**src/rtl/cv32e41s_ram_arb_pkg.sv**
```systemverilog
// Shared types for the cv32e41s RAM-port arbiter: FSM states, owner tag and latched request.
// Requester-side widths here must match the arbiter's A_WID/D_WID parameters.
package cv32e41s_ram_arb_pkg;

    localparam int BE_W      = 4;
    localparam int ARB_A_WID = 32;
    localparam int ARB_D_WID = 32;

    typedef enum logic {
        IDLE = 1'b0,
        RMW  = 1'b1
    } arb_state_e;

    // Identifies which requester a RAM access or response belongs to.
    typedef logic owner_t;
    localparam owner_t OWNER_M0 = 1'b0;
    localparam owner_t OWNER_M1 = 1'b1;

    typedef struct packed {
        logic                 we;
        logic [BE_W-1:0]      be;
        logic [ARB_A_WID-1:0] addr;
        logic [ARB_D_WID-1:0] wdata;
    } arb_req_t;

endpackage

```
**src/rtl/cv32e41s_ram_arb_merge.sv**
```systemverilog
// Byte-lane merge for the read-modify-write path: lanes with be set take the new
// data, the rest keep the word just read from the RAM.
module cv32e41s_ram_arb_merge
    import cv32e41s_ram_arb_pkg::*;
#(
    parameter int D_WID = 32
) (
    input  logic [D_WID-1:0] old_i,
    input  logic [D_WID-1:0] new_i,
    input  logic [BE_W-1:0]  be_i,
    output logic [D_WID-1:0] word_o
);

    for (genvar i = 0; i < BE_W; i++) begin : g_lane
        assign word_o[8*i +: 8] = be_i[i] ? new_i[8*i +: 8] : old_i[8*i +: 8];
    end

endmodule

```
**src/rtl/cv32e41s_ram_arbiter.sv**
```systemverilog
// Two-requester OBI-style arbiter for one port of a byte-enable-less RAM; partial writes become RMW.
// Define CV32E41S_RAM_ARB_RR_EN for round-robin arbitration; otherwise m0 has fixed priority.
module cv32e41s_ram_arbiter
    import cv32e41s_ram_arb_pkg::*;
#(
    parameter int A_WID = ARB_A_WID,
    parameter int D_WID = ARB_D_WID
) (
    input  logic             clk_i,
    input  logic             rst_i,

    input  logic             m0_req_i,
    output logic             m0_gnt_o,
    input  logic             m0_we_i,
    input  logic [3:0]       m0_be_i,
    input  logic [A_WID-1:0] m0_addr_i,
    input  logic [D_WID-1:0] m0_wdata_i,
    output logic             m0_rvalid_o,
    output logic [D_WID-1:0] m0_rdata_o,

    input  logic             m1_req_i,
    output logic             m1_gnt_o,
    input  logic             m1_we_i,
    input  logic [3:0]       m1_be_i,
    input  logic [A_WID-1:0] m1_addr_i,
    input  logic [D_WID-1:0] m1_wdata_i,
    output logic             m1_rvalid_o,
    output logic [D_WID-1:0] m1_rdata_o,

    output logic             ram_en_o,
    output logic             ram_we_o,
    output logic [A_WID-1:0] ram_addr_o,
    output logic [D_WID-1:0] ram_wdata_o,
    input  logic [D_WID-1:0] ram_rdata_i
);

    localparam logic [A_WID-1:0] WORD_MASK = {{(A_WID-2){1'b1}}, 2'b00};

    arb_state_e state_q, state_d;
    arb_req_t   req_q, req_d;
    owner_t     rmw_owner_q, rmw_owner_d;
    logic       rsp_vld_q, rsp_vld_d;
    owner_t     rsp_owner_q, rsp_owner_d;
    logic       rsp_rd_q, rsp_rd_d;
`ifdef CV32E41S_RAM_ARB_RR_EN
    owner_t     rr_last_q, rr_last_d;
`endif

    logic             pick_m1;
    logic             grant;
    owner_t           winner;
    logic             sel_we;
    logic [BE_W-1:0]  sel_be;
    logic [A_WID-1:0] sel_addr;
    logic [D_WID-1:0] sel_wdata;
    logic             sel_partial;
    logic             sel_touch;
    logic [D_WID-1:0] merged;

    always_comb begin
`ifdef CV32E41S_RAM_ARB_RR_EN
        pick_m1 = m1_req_i & (~m0_req_i | (rr_last_q == OWNER_M0));
`else
        pick_m1 = m1_req_i & ~m0_req_i;
`endif
        // Grants are held off while rst_i is high so the port is quiet during reset.
        grant       = (state_q == IDLE) & (m0_req_i | m1_req_i) & ~rst_i;
        winner      = pick_m1 ? OWNER_M1 : OWNER_M0;
        sel_we      = pick_m1 ? m1_we_i    : m0_we_i;
        sel_be      = pick_m1 ? m1_be_i    : m0_be_i;
        sel_addr    = (pick_m1 ? m1_addr_i : m0_addr_i) & WORD_MASK;
        sel_wdata   = pick_m1 ? m1_wdata_i : m0_wdata_i;
        sel_partial = sel_we & (sel_be != 4'h0) & (sel_be != 4'hF);
        sel_touch   = ~sel_we | (sel_be != 4'h0);
    end

    cv32e41s_ram_arb_merge #(.D_WID(D_WID)) u_merge (
        .old_i  (ram_rdata_i),
        .new_i  (req_q.wdata),
        .be_i   (req_q.be),
        .word_o (merged)
    );

    always_comb begin
        state_d     = state_q;
        req_d       = req_q;
        rmw_owner_d = rmw_owner_q;
        rsp_vld_d   = 1'b0;
        rsp_owner_d = rsp_owner_q;
        rsp_rd_d    = 1'b0;
`ifdef CV32E41S_RAM_ARB_RR_EN
        rr_last_d   = rr_last_q;
`endif
        m0_gnt_o    = 1'b0;
        m1_gnt_o    = 1'b0;
        ram_en_o    = 1'b0;
        ram_we_o    = 1'b0;
        ram_addr_o  = '0;
        ram_wdata_o = '0;

        case (state_q)
            IDLE: begin
                if (grant) begin
                    m0_gnt_o = ~pick_m1;
                    m1_gnt_o = pick_m1;
`ifdef CV32E41S_RAM_ARB_RR_EN
                    rr_last_d = winner;
`endif
                    if (sel_partial) begin
                        // Fetch the old word now; the merged write goes out next cycle.
                        ram_en_o    = 1'b1;
                        ram_addr_o  = sel_addr;
                        req_d.we    = 1'b1;
                        req_d.be    = sel_be;
                        req_d.addr  = sel_addr;
                        req_d.wdata = sel_wdata;
                        rmw_owner_d = winner;
                        state_d     = RMW;
                    end else begin
                        ram_en_o    = sel_touch;
                        ram_we_o    = sel_touch & sel_we;
                        ram_addr_o  = sel_touch ? sel_addr : '0;
                        ram_wdata_o = sel_touch ? sel_wdata : '0;
                        rsp_vld_d   = 1'b1;
                        rsp_owner_d = winner;
                        rsp_rd_d    = ~sel_we;
                    end
                end
            end
            RMW: begin
                ram_en_o    = 1'b1;
                ram_we_o    = req_q.we;
                ram_addr_o  = req_q.addr;
                ram_wdata_o = merged;
                rsp_vld_d   = 1'b1;
                rsp_owner_d = rmw_owner_q;
                state_d     = IDLE;
            end
            default: state_d = IDLE;
        endcase
    end

    always_ff @(posedge clk_i or posedge rst_i) begin
        if (rst_i) begin
            state_q     <= IDLE;
            req_q       <= '0;
            rmw_owner_q <= OWNER_M0;
            rsp_vld_q   <= 1'b0;
            rsp_owner_q <= OWNER_M0;
            rsp_rd_q    <= 1'b0;
        end else begin
            state_q     <= state_d;
            req_q       <= req_d;
            rmw_owner_q <= rmw_owner_d;
            rsp_vld_q   <= rsp_vld_d;
            rsp_owner_q <= rsp_owner_d;
            rsp_rd_q    <= rsp_rd_d;
        end
    end

`ifdef CV32E41S_RAM_ARB_RR_EN
    // Reset to m1 so that m0 wins the first conflict.
    always_ff @(posedge clk_i or posedge rst_i) begin
        if (rst_i) begin
            rr_last_q <= OWNER_M1;
        end else begin
            rr_last_q <= rr_last_d;
        end
    end
`endif

    assign m0_rvalid_o = rsp_vld_q & (rsp_owner_q == OWNER_M0);
    assign m1_rvalid_o = rsp_vld_q & (rsp_owner_q == OWNER_M1);
    assign m0_rdata_o  = (m0_rvalid_o & rsp_rd_q) ? ram_rdata_i : '0;
    assign m1_rdata_o  = (m1_rvalid_o & rsp_rd_q) ? ram_rdata_i : '0;

endmodule

```
**config.mk**
```make
export PLATFORM = ihp-sg13g2
export DESIGN_NAME = cv32e41s_ram_arbiter
export DESIGN_NICKNAME = d
export VERILOG_FILES = /design/src/rtl/cv32e41s_ram_arb_pkg.sv /design/src/rtl/cv32e41s_ram_arb_merge.sv /design/src/rtl/cv32e41s_ram_arbiter.sv
export SDC_FILE = /design/constraint.sdc
export NUM_CORES = 1
export LEC_CHECK = 0
export ABC_AREA = 1
export BUFFER_PORTS_ARGS = -buffer_cell sg13g2_buf_2
export CAP_MARGIN = 30
export CORE_MARGIN = 24
export CORE_UTILIZATION = 30
export DETAILED_ROUTE_END_ITERATION = 12
export PLACE_DENSITY = 0.58
export SYNTH_ARGS = -nofsm -noshare
export SYNTH_HDL_FRONTEND = slang
export SYNTH_HIERARCHICAL = 1
export SYNTH_SLANG_ARGS = --single-unit
```
**constraint.sdc**
```tcl
create_clock -name clk_i -period 4.65 [get_ports clk_i]
set_input_delay 0 -clock clk_i [delete_from_list [all_inputs] [get_ports clk_i]]
set_output_delay 0 -clock clk_i [all_outputs]
set_load 0.005 [all_outputs]
```
# Yosys cells after proc, flatten, opt, wreduce, memory -nomap -nowiden
# Cells that the tools add are included.
# word_totals
regBits,72
in_bits,174
out_inout_bits,134
elab_cells,74
# classes
eq_ne,3
n_mux,41
bitwise_logic,18
reduce_logical,3
# op_table
op,n
2-to-1 mux 32 bit,10
case mux 32 bit (2 select lines),2
2-to-1 mux 8 bit,4
2-to-1 mux 1 bit,19
bitwise AND 1 bit,10
case mux 1 bit (2 select lines),5
NOT 1 bit,6
2-to-1 mux 4 bit,1
"inequality test 2 bit, second input constant",2
"inequality test 4 bit, second input constant",1
nonzero test 4 bit,1
AND reduction 3 bit,1
bitwise OR 1 bit,2
AND reduction 2 bit,1

# Depth between registers and ports, before layout
# Gate-level depths: netlist of run 1.
# depth
depth_word,9
ltp_mapped,17
mapped_depth_nobuf,12

# Modules after synthesis
# The synthesis of run 1 kept the hierarchy.
# modules_own_cells
mod,n_inst,cells_per_inst,area_each_um2,seq_area_each_um2
cv32e41s_ram_arbiter,1,735,9549.2,3527.2
cv32e41s_ram_arb_merge,1,104,1248.3,0.0

# Worst setup path after synthesis of run 1
# No wires, ideal clock.
# synth_path
path_type,input-to-reg
start,input rst_i
end,register req_q[65] (netlist bit)
t_arrival_ns,1.938
t_required_ns,4.533
setup_slack_ns,2.596
stages,10
path_cell_list,inv_1 > nand2_1 > a21oi_1 > nand2_2 > buf_8 > inv_8 > buf_16 > buf_16 > nand2_2 > nand2_2
# synth_via
elab_chain_cells,3
# synth_rtl
item,line_no,text
start: declaration,cv32e41s_ram_arbiter.sv:10,"input logic rst_i,"
NOT 1 bit,cv32e41s_ram_arbiter.sv:67,grant = (state_q == IDLE) & (m0_req_i | m1_req_i) & ~rst_i;
bitwise AND 1 bit,cv32e41s_ram_arbiter.sv:67,
AND reduction 3 bit (no source line),-,
end signal: assignment,cv32e41s_ram_arbiter.sv:153,req_q <= req_d;
end: declaration,cv32e41s_ram_arbiter.sv:40,"arb_req_t req_q, req_d;"
# No other way between the ends.
# A chain may end at the register's enable or synchronous reset.

# Worst setup path in the final report of run 1
# layout_path
start,register state_q
end,output ram_addr_o[5]
# layout_via
elab_chain_cells,5
# layout_rtl
item,line_no,text
start: declaration,cv32e41s_ram_arbiter.sv:39,"arb_state_e state_q, state_d;"
start signal: assignment,cv32e41s_ram_arbiter.sv:152,state_q <= state_d;
NOT 1 bit (no source line),-,
bitwise AND 1 bit (2 in series),cv32e41s_ram_arbiter.sv:67,
2-to-1 mux 32 bit,cv32e41s_ram_arbiter.sv:103,if (grant) begin
case mux 32 bit (2 select lines) *,cv32e41s_ram_arbiter.sv:101,case (state_q)
end: declaration,cv32e41s_ram_arbiter.sv:32,"output logic [A_WID-1:0] ram_addr_o,"
# Every way passes the cells marked *; elsewhere a longest branch is shown, timed or not.

==> qor.yml, run 1 <==
layout:
  syn_to_final_growth_pct: 34.6
  fillers: 2302
  multi_input_area_um2: 5950
  nets: 1392
  layout.cells.non_filler: 1224
  regArea_um2: 3530
  finish.utilization_pct: 41.4
  drive_above_1_share_pct: 36.9
  diodes: 0
timing:
  totalNegativeSetupSlack_ns: 0
  min_period_ns: 2.22
  fin_skew_ns: 0.00633
  slew-limit-headroom_pct: 81.1
  setup_violations: 0
  drv_slew: 0
  worst_pin_slew_ns: 0.474
  fmax_mhz: 451
  rsz0062_at_grt: "no"
  finalCritPeriodShare_pct: 47.6
  hold_violations: 0
  drv_fanout: 1
global_routing:
  grt_pass1_wl_um: 48000
  grt_max_degree: 17
  grt.overflow.total: 0
  grt_usage_pct: 7.42
  grt_use_metal4_pct: 0
  gr-usage-metal2_pct: 16.1
  antenna_found_initial: 0
  globalRoutemetal3Util_pct: 13.7
  busiest_layer: "Metal2"
  grt_pass1_vias: 6718
clocking:
  clockBufferDepth: 2
  clk_latency_ns: 0.29
  htree_levels: 4
  cts_buffers: 17
  clock-root-buffer: "buf_8"
  clk_pin_slew_ns: 0.03
  cts_sinks: 72
  tritoncts: "done"
worst_setup_path:
  crit_path_max_fanout: 8
  critPathMaxStageDelay_ns: 0.38
  cp_slowest_cell: "a21oi_1"
  start_kind: "flip-flop"
  endpoint_kind: "output port"
  crit_top_cell: "buf_1"
  crit_type: "reg2out"
  path_cells: "inv_2 -> nand2_1 -> a21oi_1 -> nor2b_1 -> a21oi_1 -> buf_1 -> buf_1 -> buf_1 -> o21ai_1 -> buf_2"
  crit_required_ns: 4.65
  cp.arrival_ns: 2.22
floorplanning:
  io_pins: 308
  die_y_um: 238
  die_area_um2: 56500
  core_um2: 35100
  rows: 49
  start_util_pct: 30.7
  n_tap_cell: 0
  fp.dieW_um: 238
route:
  drt_iter0_markers: 268
  num_vias: 6152
  antenna_left: 0
  wirelength_metal2_um: 15700
  metal3WireLength_um: 16400
  wl_per_cell_um: 26.4
  remaining_drc_errors: 0
  wl_um: 32300
  wl_metal4_um: 222
  vias_per_cell: 5.03
  firstDrtPassIters: 4
synth:
  seq_area_frac_synth_pct: 32.7
  ys_types: 22
  synth-seq-cells: 72
  synth_top_area_cell: "dfrbpq_1"
  synth_commonest_cells: "nand2_1, nand2_2, o21ai_1"
  synth_cells: 839
  synthTopCellsByArea: "dfrbpq_1, nand2_1, nand2_2, o21ai_1, nand2b_1"
  yosys_most_used_dff: "dfrbpq_1"
  yosys_warnings: 4
  yosysTopAreaCellShare_pct: 32.7
  yosysMostFrequentCell: "nand2_1"
  syn_avg_cell_area_um2: 12.9
  syn_area_um2: 10800
min_path:
  hold_path_class: "in2reg"
place:
  dp_cells: 1165
  port_buffers: 301
  gp_congestion: 0.603
  dp_hpwl_um: 27400
status:
  failed_checks: "max-fanout violations"
  status: "finished, violations left"
job:
  cap_violations: 0
power_and_ir_drop:
  ir_drop_v: 0.00393
  powerDensity_nw_per_um2: 165
  p_leak_nw: 1380
[power breakdown]
group / internal, mW / switching [mW] / total [mW]
combinational: 0.260 / 0.299 / 0.560
clock: 0.519 / 0.225 / 0.745
sequential: 1.04 / 0.0526 / 1.10
total: 1.82 / 0.577 / 2.40
[registers in the layout (all words and copies together) (netlist names)]
register / flops
rsp_rd_q: 1
state_q: 1
rsp_vld_q: 1
rmw_owner_q: 1
req_q: 67
rsp_owner_q: 1
[final timing paths]
check                                from             to  slack (ns)  depth (start not counted)
min reg2reg                   rmw_owner_q    rmw_owner_q        0.29                          2
max reg2reg                       state_q      req_q[50]        3.02                          9
min in group asynchronous           rst_i      req_q[63]        0.04                          2
max                               state_q  ram_addr_o[5]        2.43                         10
max in group asynchronous           rst_i      req_q[19]        3.87                          5
min                        m1_wdata_i[26]      req_q[26]        0.01                          4
[cell usage in the layout (no fill, tap or decap)]
cell type | Yosys | routed
nor2b_1 | 2 | 2
inv_4 | 2 | 2
buf_1 | 26 | 80
dfrbpq_1 | 72 | 72
a21oi_1 | 2 | 2
dlygate4sd3_1 | 0 | 34
inv_16 | 4 | 4
mux2_1 | 33 | 33
inv_8 | 1 | 1
inv_1 | 35 | 43
nor2_2 | 2 | 2
nand3_1 | 4 | 4
inv_2 | 2 | 2
buf_8 | 8 | 1
nor2_1 | 69 | 69
buf_16 | 9 | 16
tielo | 1 | 2
nand2_1 | 269 | 269
buf_2 | 9 | 301
nand2b_1 | 68 | 68
o21ai_1 | 94 | 94
nand2_2 | 123 | 123
[cell families after synthesis]
kind of cell,share of synthesized area [%]
buffers and inverters,12.1
AO/OA/AOI/OAI,8.07
flip-flops,32.7
other,0.0672
multiplexers,5.55
AND/OR/NAND/NOR,41.5
[area by class of cell]
| cell class | count | area share [%] |
|---|---|---|
| multi-input cells | 666 | 41.0 |
| repair buffers | 415 | 26.6 |
| flip-flops and latches | 72 | 24.3 |
| clock buffers | 17 | 5.15 |
| inverters | 44 | 2.63 |
| clock inverters | 8 | 0.300 |
| tie cells | 2 | 0.0998 |
[what timing repair did]
item                                   in CTS  in global routing
setup buffers                               0                  0
endpoints found under the hold margin      18                  1
gates resized for setup                     0                  0
hold buffers                               33                  1
[worst max-delay path, delay by kind of cell, from the launching register on]
family / cells / cell delay, ns
buffers and inverters: 5 / 0.85
flip-flops: 1 / 0.28
AO/OA/AOI/OAI: 3 / 0.59
AND/OR/NAND/NOR: 2 / 0.20
[layer usage]
layer / vias up / share of wire (%)
Metal1: 3395 / -
Metal4: 2 / 0.69
Metal2: 2713 / 48
Metal3: 42 / 51
Metal5: - / 0.012
[metrics by stage]
| step | instance area [µm²] | hold slack, ns | setup WS, ns | power [mW] |
|---|---|---|---|---|
| floorplan | 10800 | 0.0600 | 2.60 | 1.49 |
| global placement | 13200 | 0.216 | 2.53 | 1.64 |
| detailed placement | 13200 | 0.221 | 2.51 | 1.65 |
| CTS | 14500 | 0.000261 | 2.28 | 2.42 |
| global route | 14500 | 0.00456 | 2.08 | 2.52 |
| finish | 14500 | 0.0118 | 2.43 | 2.40 |
Note: power is estimated with default switching activity, not from simulation.
==> run 2: changes to the inputs <==
==> constraint.sdc (replaced) <==
create_clock -name clk_i -period 2.1 [get_ports clk_i]
set_input_delay 0 -clock clk_i [delete_from_list [all_inputs] [get_ports clk_i]]
set_output_delay 0 -clock clk_i [all_outputs]
set_load 0.005 [all_outputs]
==> run 2 against run 1 <==
Compared with the run above: the run still ends with max-fanout violations unresolved; first-iteration DRC count fell by 24%; wire length up 1.5%; setup slack worse by 2.2 ns; sequential share of layout area fell by 0.52 points; clock power increased by 120%; non-clock buffer count up 20; register-to-register slack worse by 2.6 ns; final cell count grew 1.6%; critical path depth down 1; critical path type unchanged; critical endpoint is now ram_wdata_o[17]; largest power group unchanged; highest routed layer is now Metal4.
==> qor.yml, run 2 (synthesized netlist as in run 1, its figures left out) <==
status:
  status: "finished, violations left"
  failed_checks: "max-fanout violations"
timing:
  finalCritPeriodShare_pct: 87.6
  drv_slew: 0  # unchanged
  fmax_mhz: 543
  worst_pin_slew_ns: 0.339  # -0.135 ns
  min_period_ns: 1.84
  drv_fanout: 1  # unchanged
  totalNegativeSetupSlack_ns: 0  # unchanged
  fin_skew_ns: 0.00575  # -0.000581 ns
  rsz0062_at_grt: "no"
  setup_violations: 0  # unchanged
  hold_violations: 0  # unchanged
  slew-limit-headroom_pct: 86.5  # +5.4 points
route:
  vias_per_cell: 5.08  # +1.0%
  remaining_drc_errors: 0  # unchanged
  wirelength_metal2_um: 15800  # +0.95%
  wl_um: 32800  # +1.5%
  metal3WireLength_um: 16700  # +1.8%
  wl_metal4_um: 272  # +23%
  num_vias: 6315  # +2.6%
  routed.top_layer: "Metal4"
  wl_per_cell_um: 26.3  # -0.13%
  firstDrtPassIters: 4  # unchanged
  drt_iter0_markers: 203  # -24%
  antenna_left: 0  # unchanged
worst_setup_path:
  rr_worst_depth: 9  # unchanged
  start_kind: "flip-flop"
  cp.arrival_ns: 1.84  # -0.38 ns
  crit_type: "reg2out"
  endpoint_kind: "output port"
  r2r_slack_ns: 0.42  # -2.60 ns
  crit_path_max_fanout: 8  # unchanged
  r2r-end: "req_q[22]"
  r2r_start: "state_q"
  crit_required_ns: 2.10  # -2.55 ns
floorplanning:
  start_util_pct: 30.7  # unchanged
  die_area_um2: 56500  # unchanged
  core_um2: 35100  # unchanged
  die_y_um: 238  # unchanged
  n_tap_cell: 0  # unchanged
  fp.dieW_um: 238  # unchanged
  rows: 49  # unchanged
  io_pins: 308  # unchanged
place:
  dp_hpwl_um: 27400  # -0.25%
  port_buffers: 301  # unchanged
  dp_cells: 1167  # +0.17%
  gp_congestion: 0.602  # -0.15%
global_routing:
  grt_pass1_vias: 6824  # +1.6%
  grt.overflow.total: 0  # unchanged
  grt_pass1_wl_um: 48000  # +0.14%
  antenna_found_initial: 0  # unchanged
  grt_usage_pct: 7.45  # +0.030 points
  grt_max_degree: 17  # unchanged
min_path:
  hold_path_class: "in2reg"
  hold_depth: 4  # unchanged
  hold_path.startpoint: "m0_wdata_i[17]"
  min_to: "req_q[17]"
layout:
  fillers: 2282  # -0.87%
  drive_above_1_share_pct: 36.7  # -0.27 points
  syn_to_final_growth_pct: 37.6
  layout_commonest_cell: "buf_2"
  largest_register_ffs: 67  # unchanged
  diodes: 0  # unchanged
  finish.utilization_pct: 42.3  # +0.90 points
  nets: 1412  # +1.4%
  layout_common_cells: "buf_2, nand2_1, nand2_2"
  regMostFlops: "req_q"
  layout.cells.non_filler: 1244  # +1.6%
clocking:
  clk_pin_slew_ns: 0.03  # about the same
  clk_latency_ns: 0.30  # about the same
  cts_sinks: 72  # unchanged
  clockBufferDepth: 2  # unchanged
  clock-root-buffer: "buf_8"
  cts_buffers: 17  # unchanged
  htree_levels: 4  # unchanged
  tritoncts: "done"
  post-cts-setup-buffers: 0  # unchanged
power_and_ir_drop:
  powerDensity_nw_per_um2: 359  # +120%
  p_leak_nw: 1360  # -1.3%
  ir_drop_v: 0.0123  # +210%
job:
  cap_violations: 0  # unchanged
## run 2: cell count changes in the layout (fill, tap and decap cells not counted), sizes merged
cell         before  now
dlygate4sd3      34   52
buf             398  400
## run 2: final cells by class
cell class              count  area, µm²  area share, %
multi-input cells         666       5950           40.1
clock inverters             8       43.5          0.293
clock buffers              17        749           5.04
tie cells                   2       14.5         0.0977
repair buffers            435       4180           28.2
inverters                  44        383           2.58
flip-flops and latches     72       3530           23.7
## run 2: what timing repair did
item | 4_1_cts | 5_1_grt
gates resized for setup | 0 | 0
hold endpoints to repair | 29 | 0
hold buffers | 52 | 0
## run 2: per-layer routing
metal / GRT usage, % / vias up
Metal2: 16.0 / 2832
Metal3: 13.9 / 44
Metal1: - / 3439
Metal5: 0 / -
Metal4: 0 / 0
## run 2: where the power goes
part / total (mW) / internal (mW) / switching (mW)
Combinational: 1.27 / 0.602 / 0.669
Clock: 1.62 / 1.15 / 0.473
Sequential: 2.43 / 2.31 / 0.121
## run 2: through the flow
step / power (mW) / hold WS [ns] / worst slack (ns) / instance area, µm²
after floorplan: 3.29 / 0.0600 / 0.0459 / 10800
after global placement: 3.64 / 0.216 / 0.382 / 13200
after detailed placement: 3.65 / 0.219 / 0.358 / 13200
after CTS: 5.38 / 0.000151 / 0.239 / 14900
after global routing: 5.59 / 0.00562 / 0.0396 / 14900
final: 5.33 / 0.0158 / 0.260 / 14900
## run 2: critical path, cell delays in order, from the launching register on
cell	delay, ns
dfrbpq_1	0.28
inv_2	0.09
nand2_1	0.10
a21oi_1	0.21
nor2b_1	0.17
a21oi_1	0.06
buf_1	0.20
buf_1	0.19
o21ai_1	0.14
buf_2	0.11
## run 2: worst max-delay path by stage
stage | startpoint | end | slack (ns) | cells after the start
after floorplan | rst_i | req_q[65] | 0.05 | 10
final | state_q | ram_wdata_o[17] | 0.26 | 9
after global placement | m0_req_i | req_q[22] | 0.38 | 16
after detailed placement | m0_req_i | req_q[22] | 0.36 | 16
after CTS | state_q | ram_wdata_o[17] | 0.24 | 9
after global routing | state_q | ram_wdata_o[6] | 0.04 | 9
==> run 3: changes to the inputs <==
--- a/config.mk
+++ b/config.mk
@@ -11,7 +11,7 @@
 export CORE_MARGIN = 24
 export CORE_UTILIZATION = 30
 export DETAILED_ROUTE_END_ITERATION = 12
-export PLACE_DENSITY = 0.58
+export PLACE_DENSITY = 0.56
 export SYNTH_ARGS = -nofsm -noshare
 export SYNTH_HDL_FRONTEND = slang
 export SYNTH_HIERARCHICAL = 1
==> run 3 against run 2 <==
Compared with the run above: the flow still finishes with violations (max-fanout violations); worst hold slack worse by 0.0024 ns; core utilization is 0.14 points lower; non-clock buffer count is 2 lower; register-to-register slack better by 0.15 ns; wire length is 1.1% higher; clock-buffer cell count stayed put; largest cell class unchanged; clock power hardly changed; sequential power hardly changed; via count is 0.70% lower; final cell count is 0.16% lower; clock skew is 0.0028 ns lower; combinational power hardly changed.
==> qor.yml, run 3 (synthesized netlist as in run 1, its figures left out) <==
route:
  firstDrtPassIters: 4  # unchanged
  drt_iter0_markers: 202  # -0.49%
  remaining_drc_errors: 0  # unchanged
  vias_per_cell: 5.05  # -0.54%
  wl_per_cell_um: 26.7  # +1.2%
  antenna_left: 0  # unchanged
  num_vias: 6271  # -0.70%
  wl_um: 33100  # +1.1%
power_and_ir_drop:
  powerDensity_nw_per_um2: 361  # +0.69%
  p_leak_nw: 1360  # -0.37%
  p_seq_share_pct: 45.5  # about the same
  ir_drop_v: 0.0131  # +6.5%
  switching_share_pct: 24.1  # +0.37 points
  totalPowerFinal_mw: 5.34  # +0.35%
  power.internal_mw: 4.06  # -0.14%
  pwr-share-comb_pct: 23.7  # -0.2 points
  power.switching_mw: 1.29  # +1.9%
  clkPwrFrac_pct: 30.9  # +0.4 points
clocking:
  post-cts-setup-buffers: 0  # unchanged
  tritoncts: "done"
  cts_sinks: 72  # unchanged
  clock-root-buffer: "buf_8"
  cts_buffers: 17  # unchanged
  clk_latency_ns: 0.29  # about the same
  clk_pin_slew_ns: 0.03  # about the same
  htree_levels: 4  # unchanged
  clockBufferDepth: 2  # unchanged
worst_setup_path:
  endpoint_kind: "output port"
  rr_worst_depth: 9  # unchanged
  cp.depth: 11  # +2
  cp_top_family: "buffers and inverters"
  crit_type: "in2out"
  cp_slowest_cell: "dlygate4sd3_1"
  critPathMaxStageDelay_ns: 0.39  # +0.11 ns
  crit_required_ns: 2.10  # about the same
  path_cells: "dlygate4sd3_1 -> buf_2 -> mux2_1 -> dlygate4sd3_1 -> nor2b_1 -> a21oi_1 -> buf_1 -> buf_1 -> buf_1 -> o21ai_1 -> buf_2"
  crit_buf_inv: 7  # +3
  crit_top_cell: "buf_1"
  crit_path_max_fanout: 8  # unchanged
  cp.arrival_ns: 1.85  # about the same
  r2r_slack_ns: 0.57  # +0.15 ns
  start_kind: "input port"
timing:
  drv_fanout: 1  # unchanged
  rsz0062_at_grt: "no"
  worst_pin_slew_ns: 0.407  # +0.0677 ns
  min_period_ns: 1.85  # +0.00548 ns
  setup_violations: 0  # unchanged
  hold_violations: 0  # unchanged
  totalNegativeSetupSlack_ns: 0  # unchanged
  holdWs_ns: 0.0134  # -0.00241 ns
  fin_skew_ns: 0.00291  # -0.00284 ns
  fmax_mhz: 542  # -0.30%
  finalCritPeriodShare_pct: 87.9  # +0.26 points
  drv_slew: 0  # unchanged
  slew-limit-headroom_pct: 83.8  # -2.7 points
status:
  status: "finished, violations left"
  failed_checks: "max-fanout violations"
floorplanning:
  rows: 49  # unchanged
  die_area_um2: 56500  # unchanged
  fp.dieW_um: 238  # unchanged
  io_pins: 308  # unchanged
  n_tap_cell: 0  # unchanged
  die_y_um: 238  # unchanged
  start_util_pct: 30.7  # unchanged
  core_um2: 35100  # unchanged
layout:
  nets: 1410  # -0.14%
  layout_common_cells: "buf_2, nand2_1, nand2_2"
  finish.utilization_pct: 42.2  # -0.14 points
  drive_above_1_share_pct: 36.6  # -0.10 points
  largest_register_ffs: 67  # unchanged
  diodes: 0  # unchanged
  regMostFlops: "req_q"
  syn_to_final_growth_pct: 37.1
  layout.cells.non_filler: 1242  # -0.16%
  layout_commonest_cell: "buf_2"
global_routing:
  grt_max_degree: 17  # unchanged
  antenna_found_initial: 0  # unchanged
  grt.overflow.total: 0  # unchanged
  grt_pass1_vias: 6803  # -0.31%
  grt_usage_pct: 7.61  # +0.16 points
  grt_pass1_wl_um: 49000  # +2.0%
min_path:
  hold_depth: 4  # unchanged
  hold_path_class: "in2reg"
job:
  cap_violations: 0  # unchanged
place:
  port_buffers: 301  # unchanged
  gp_congestion: 0.595  # -1.1%
  dp_hpwl_um: 27800  # +1.5%
  dp_cells: 1169  # +0.17%
==> run 3: cell count changes in the layout (fill, tap and decap cells not counted) <==
cell           delta
a21oi_1           -1
a21oi_2           +1
buf_1             +5
buf_2             -3
dlygate4sd3_1     -4
==> run 3: worst paths after layout <==
path | from | endpoint
worst max register to register | state_q | req_q[22]
max in group asynchronous | rst_i | req_q[6]
worst min-delay path | m1_addr_i[22] | req_q[54]
worst max-delay path | m0_we_i | ram_wdata_o[0]
worst min register to register | req_q[68] | req_q[68]
min in group asynchronous | rst_i | req_q[51]
==> run 3: power by group through the flow <==
stage               combinational, mW  clock [mW]  sequential (mW)
detailed placement               1.21           0             2.45
global placement                 1.19           0             2.45
global route                     1.42        1.74             2.46
finish                           1.26        1.65             2.43
floorplan                       0.876           0             2.42
CTS                              1.28        1.68             2.44
==> run 3: worst min-delay path: stages <==
cell and delay (ns):
buf_2 0.05, o21ai_1 0.07, nand2b_1 0.09, nand2_1 0.03
==> run 3: area by class of cell <==
cell class,count,area [µm²]
Sequential cell,72,3530
Clock inverter,8,43.5
Clock buffer,17,749
Multi-Input combinational cell,666,5960
Inverter,44,383
Fill cell,2325,20300
Tie cell,2,14.5
Timing Repair Buffer,433,4130
==> run 3: layer usage <==
layer	global-route usage, %	part of all wire (%)	wire, µm	vias up
Metal4	0	1.8	606	0
Metal3	13.6	49	16400	51
Metal2	17.2	49	16100	2787
Metal1	-	-	-	3433
Metal5	0	0	0	-
==> run 3: through the flow <==
stage,area [µm²],setup slack (ns)
detailed placement,13200,0.196
global placement,13200,0.237
floorplan,10800,0.0459
finish,14800,0.255
CTS,14800,0.146
global route,14800,0.0657
==> run 3: what timing repair did <==
action / in CTS / in global routing
hold buffers: 48 / 0
setup endpoints to repair: 0 / 3
hold endpoints to repair: 27 / 0
gates resized for setup: 0 / 1
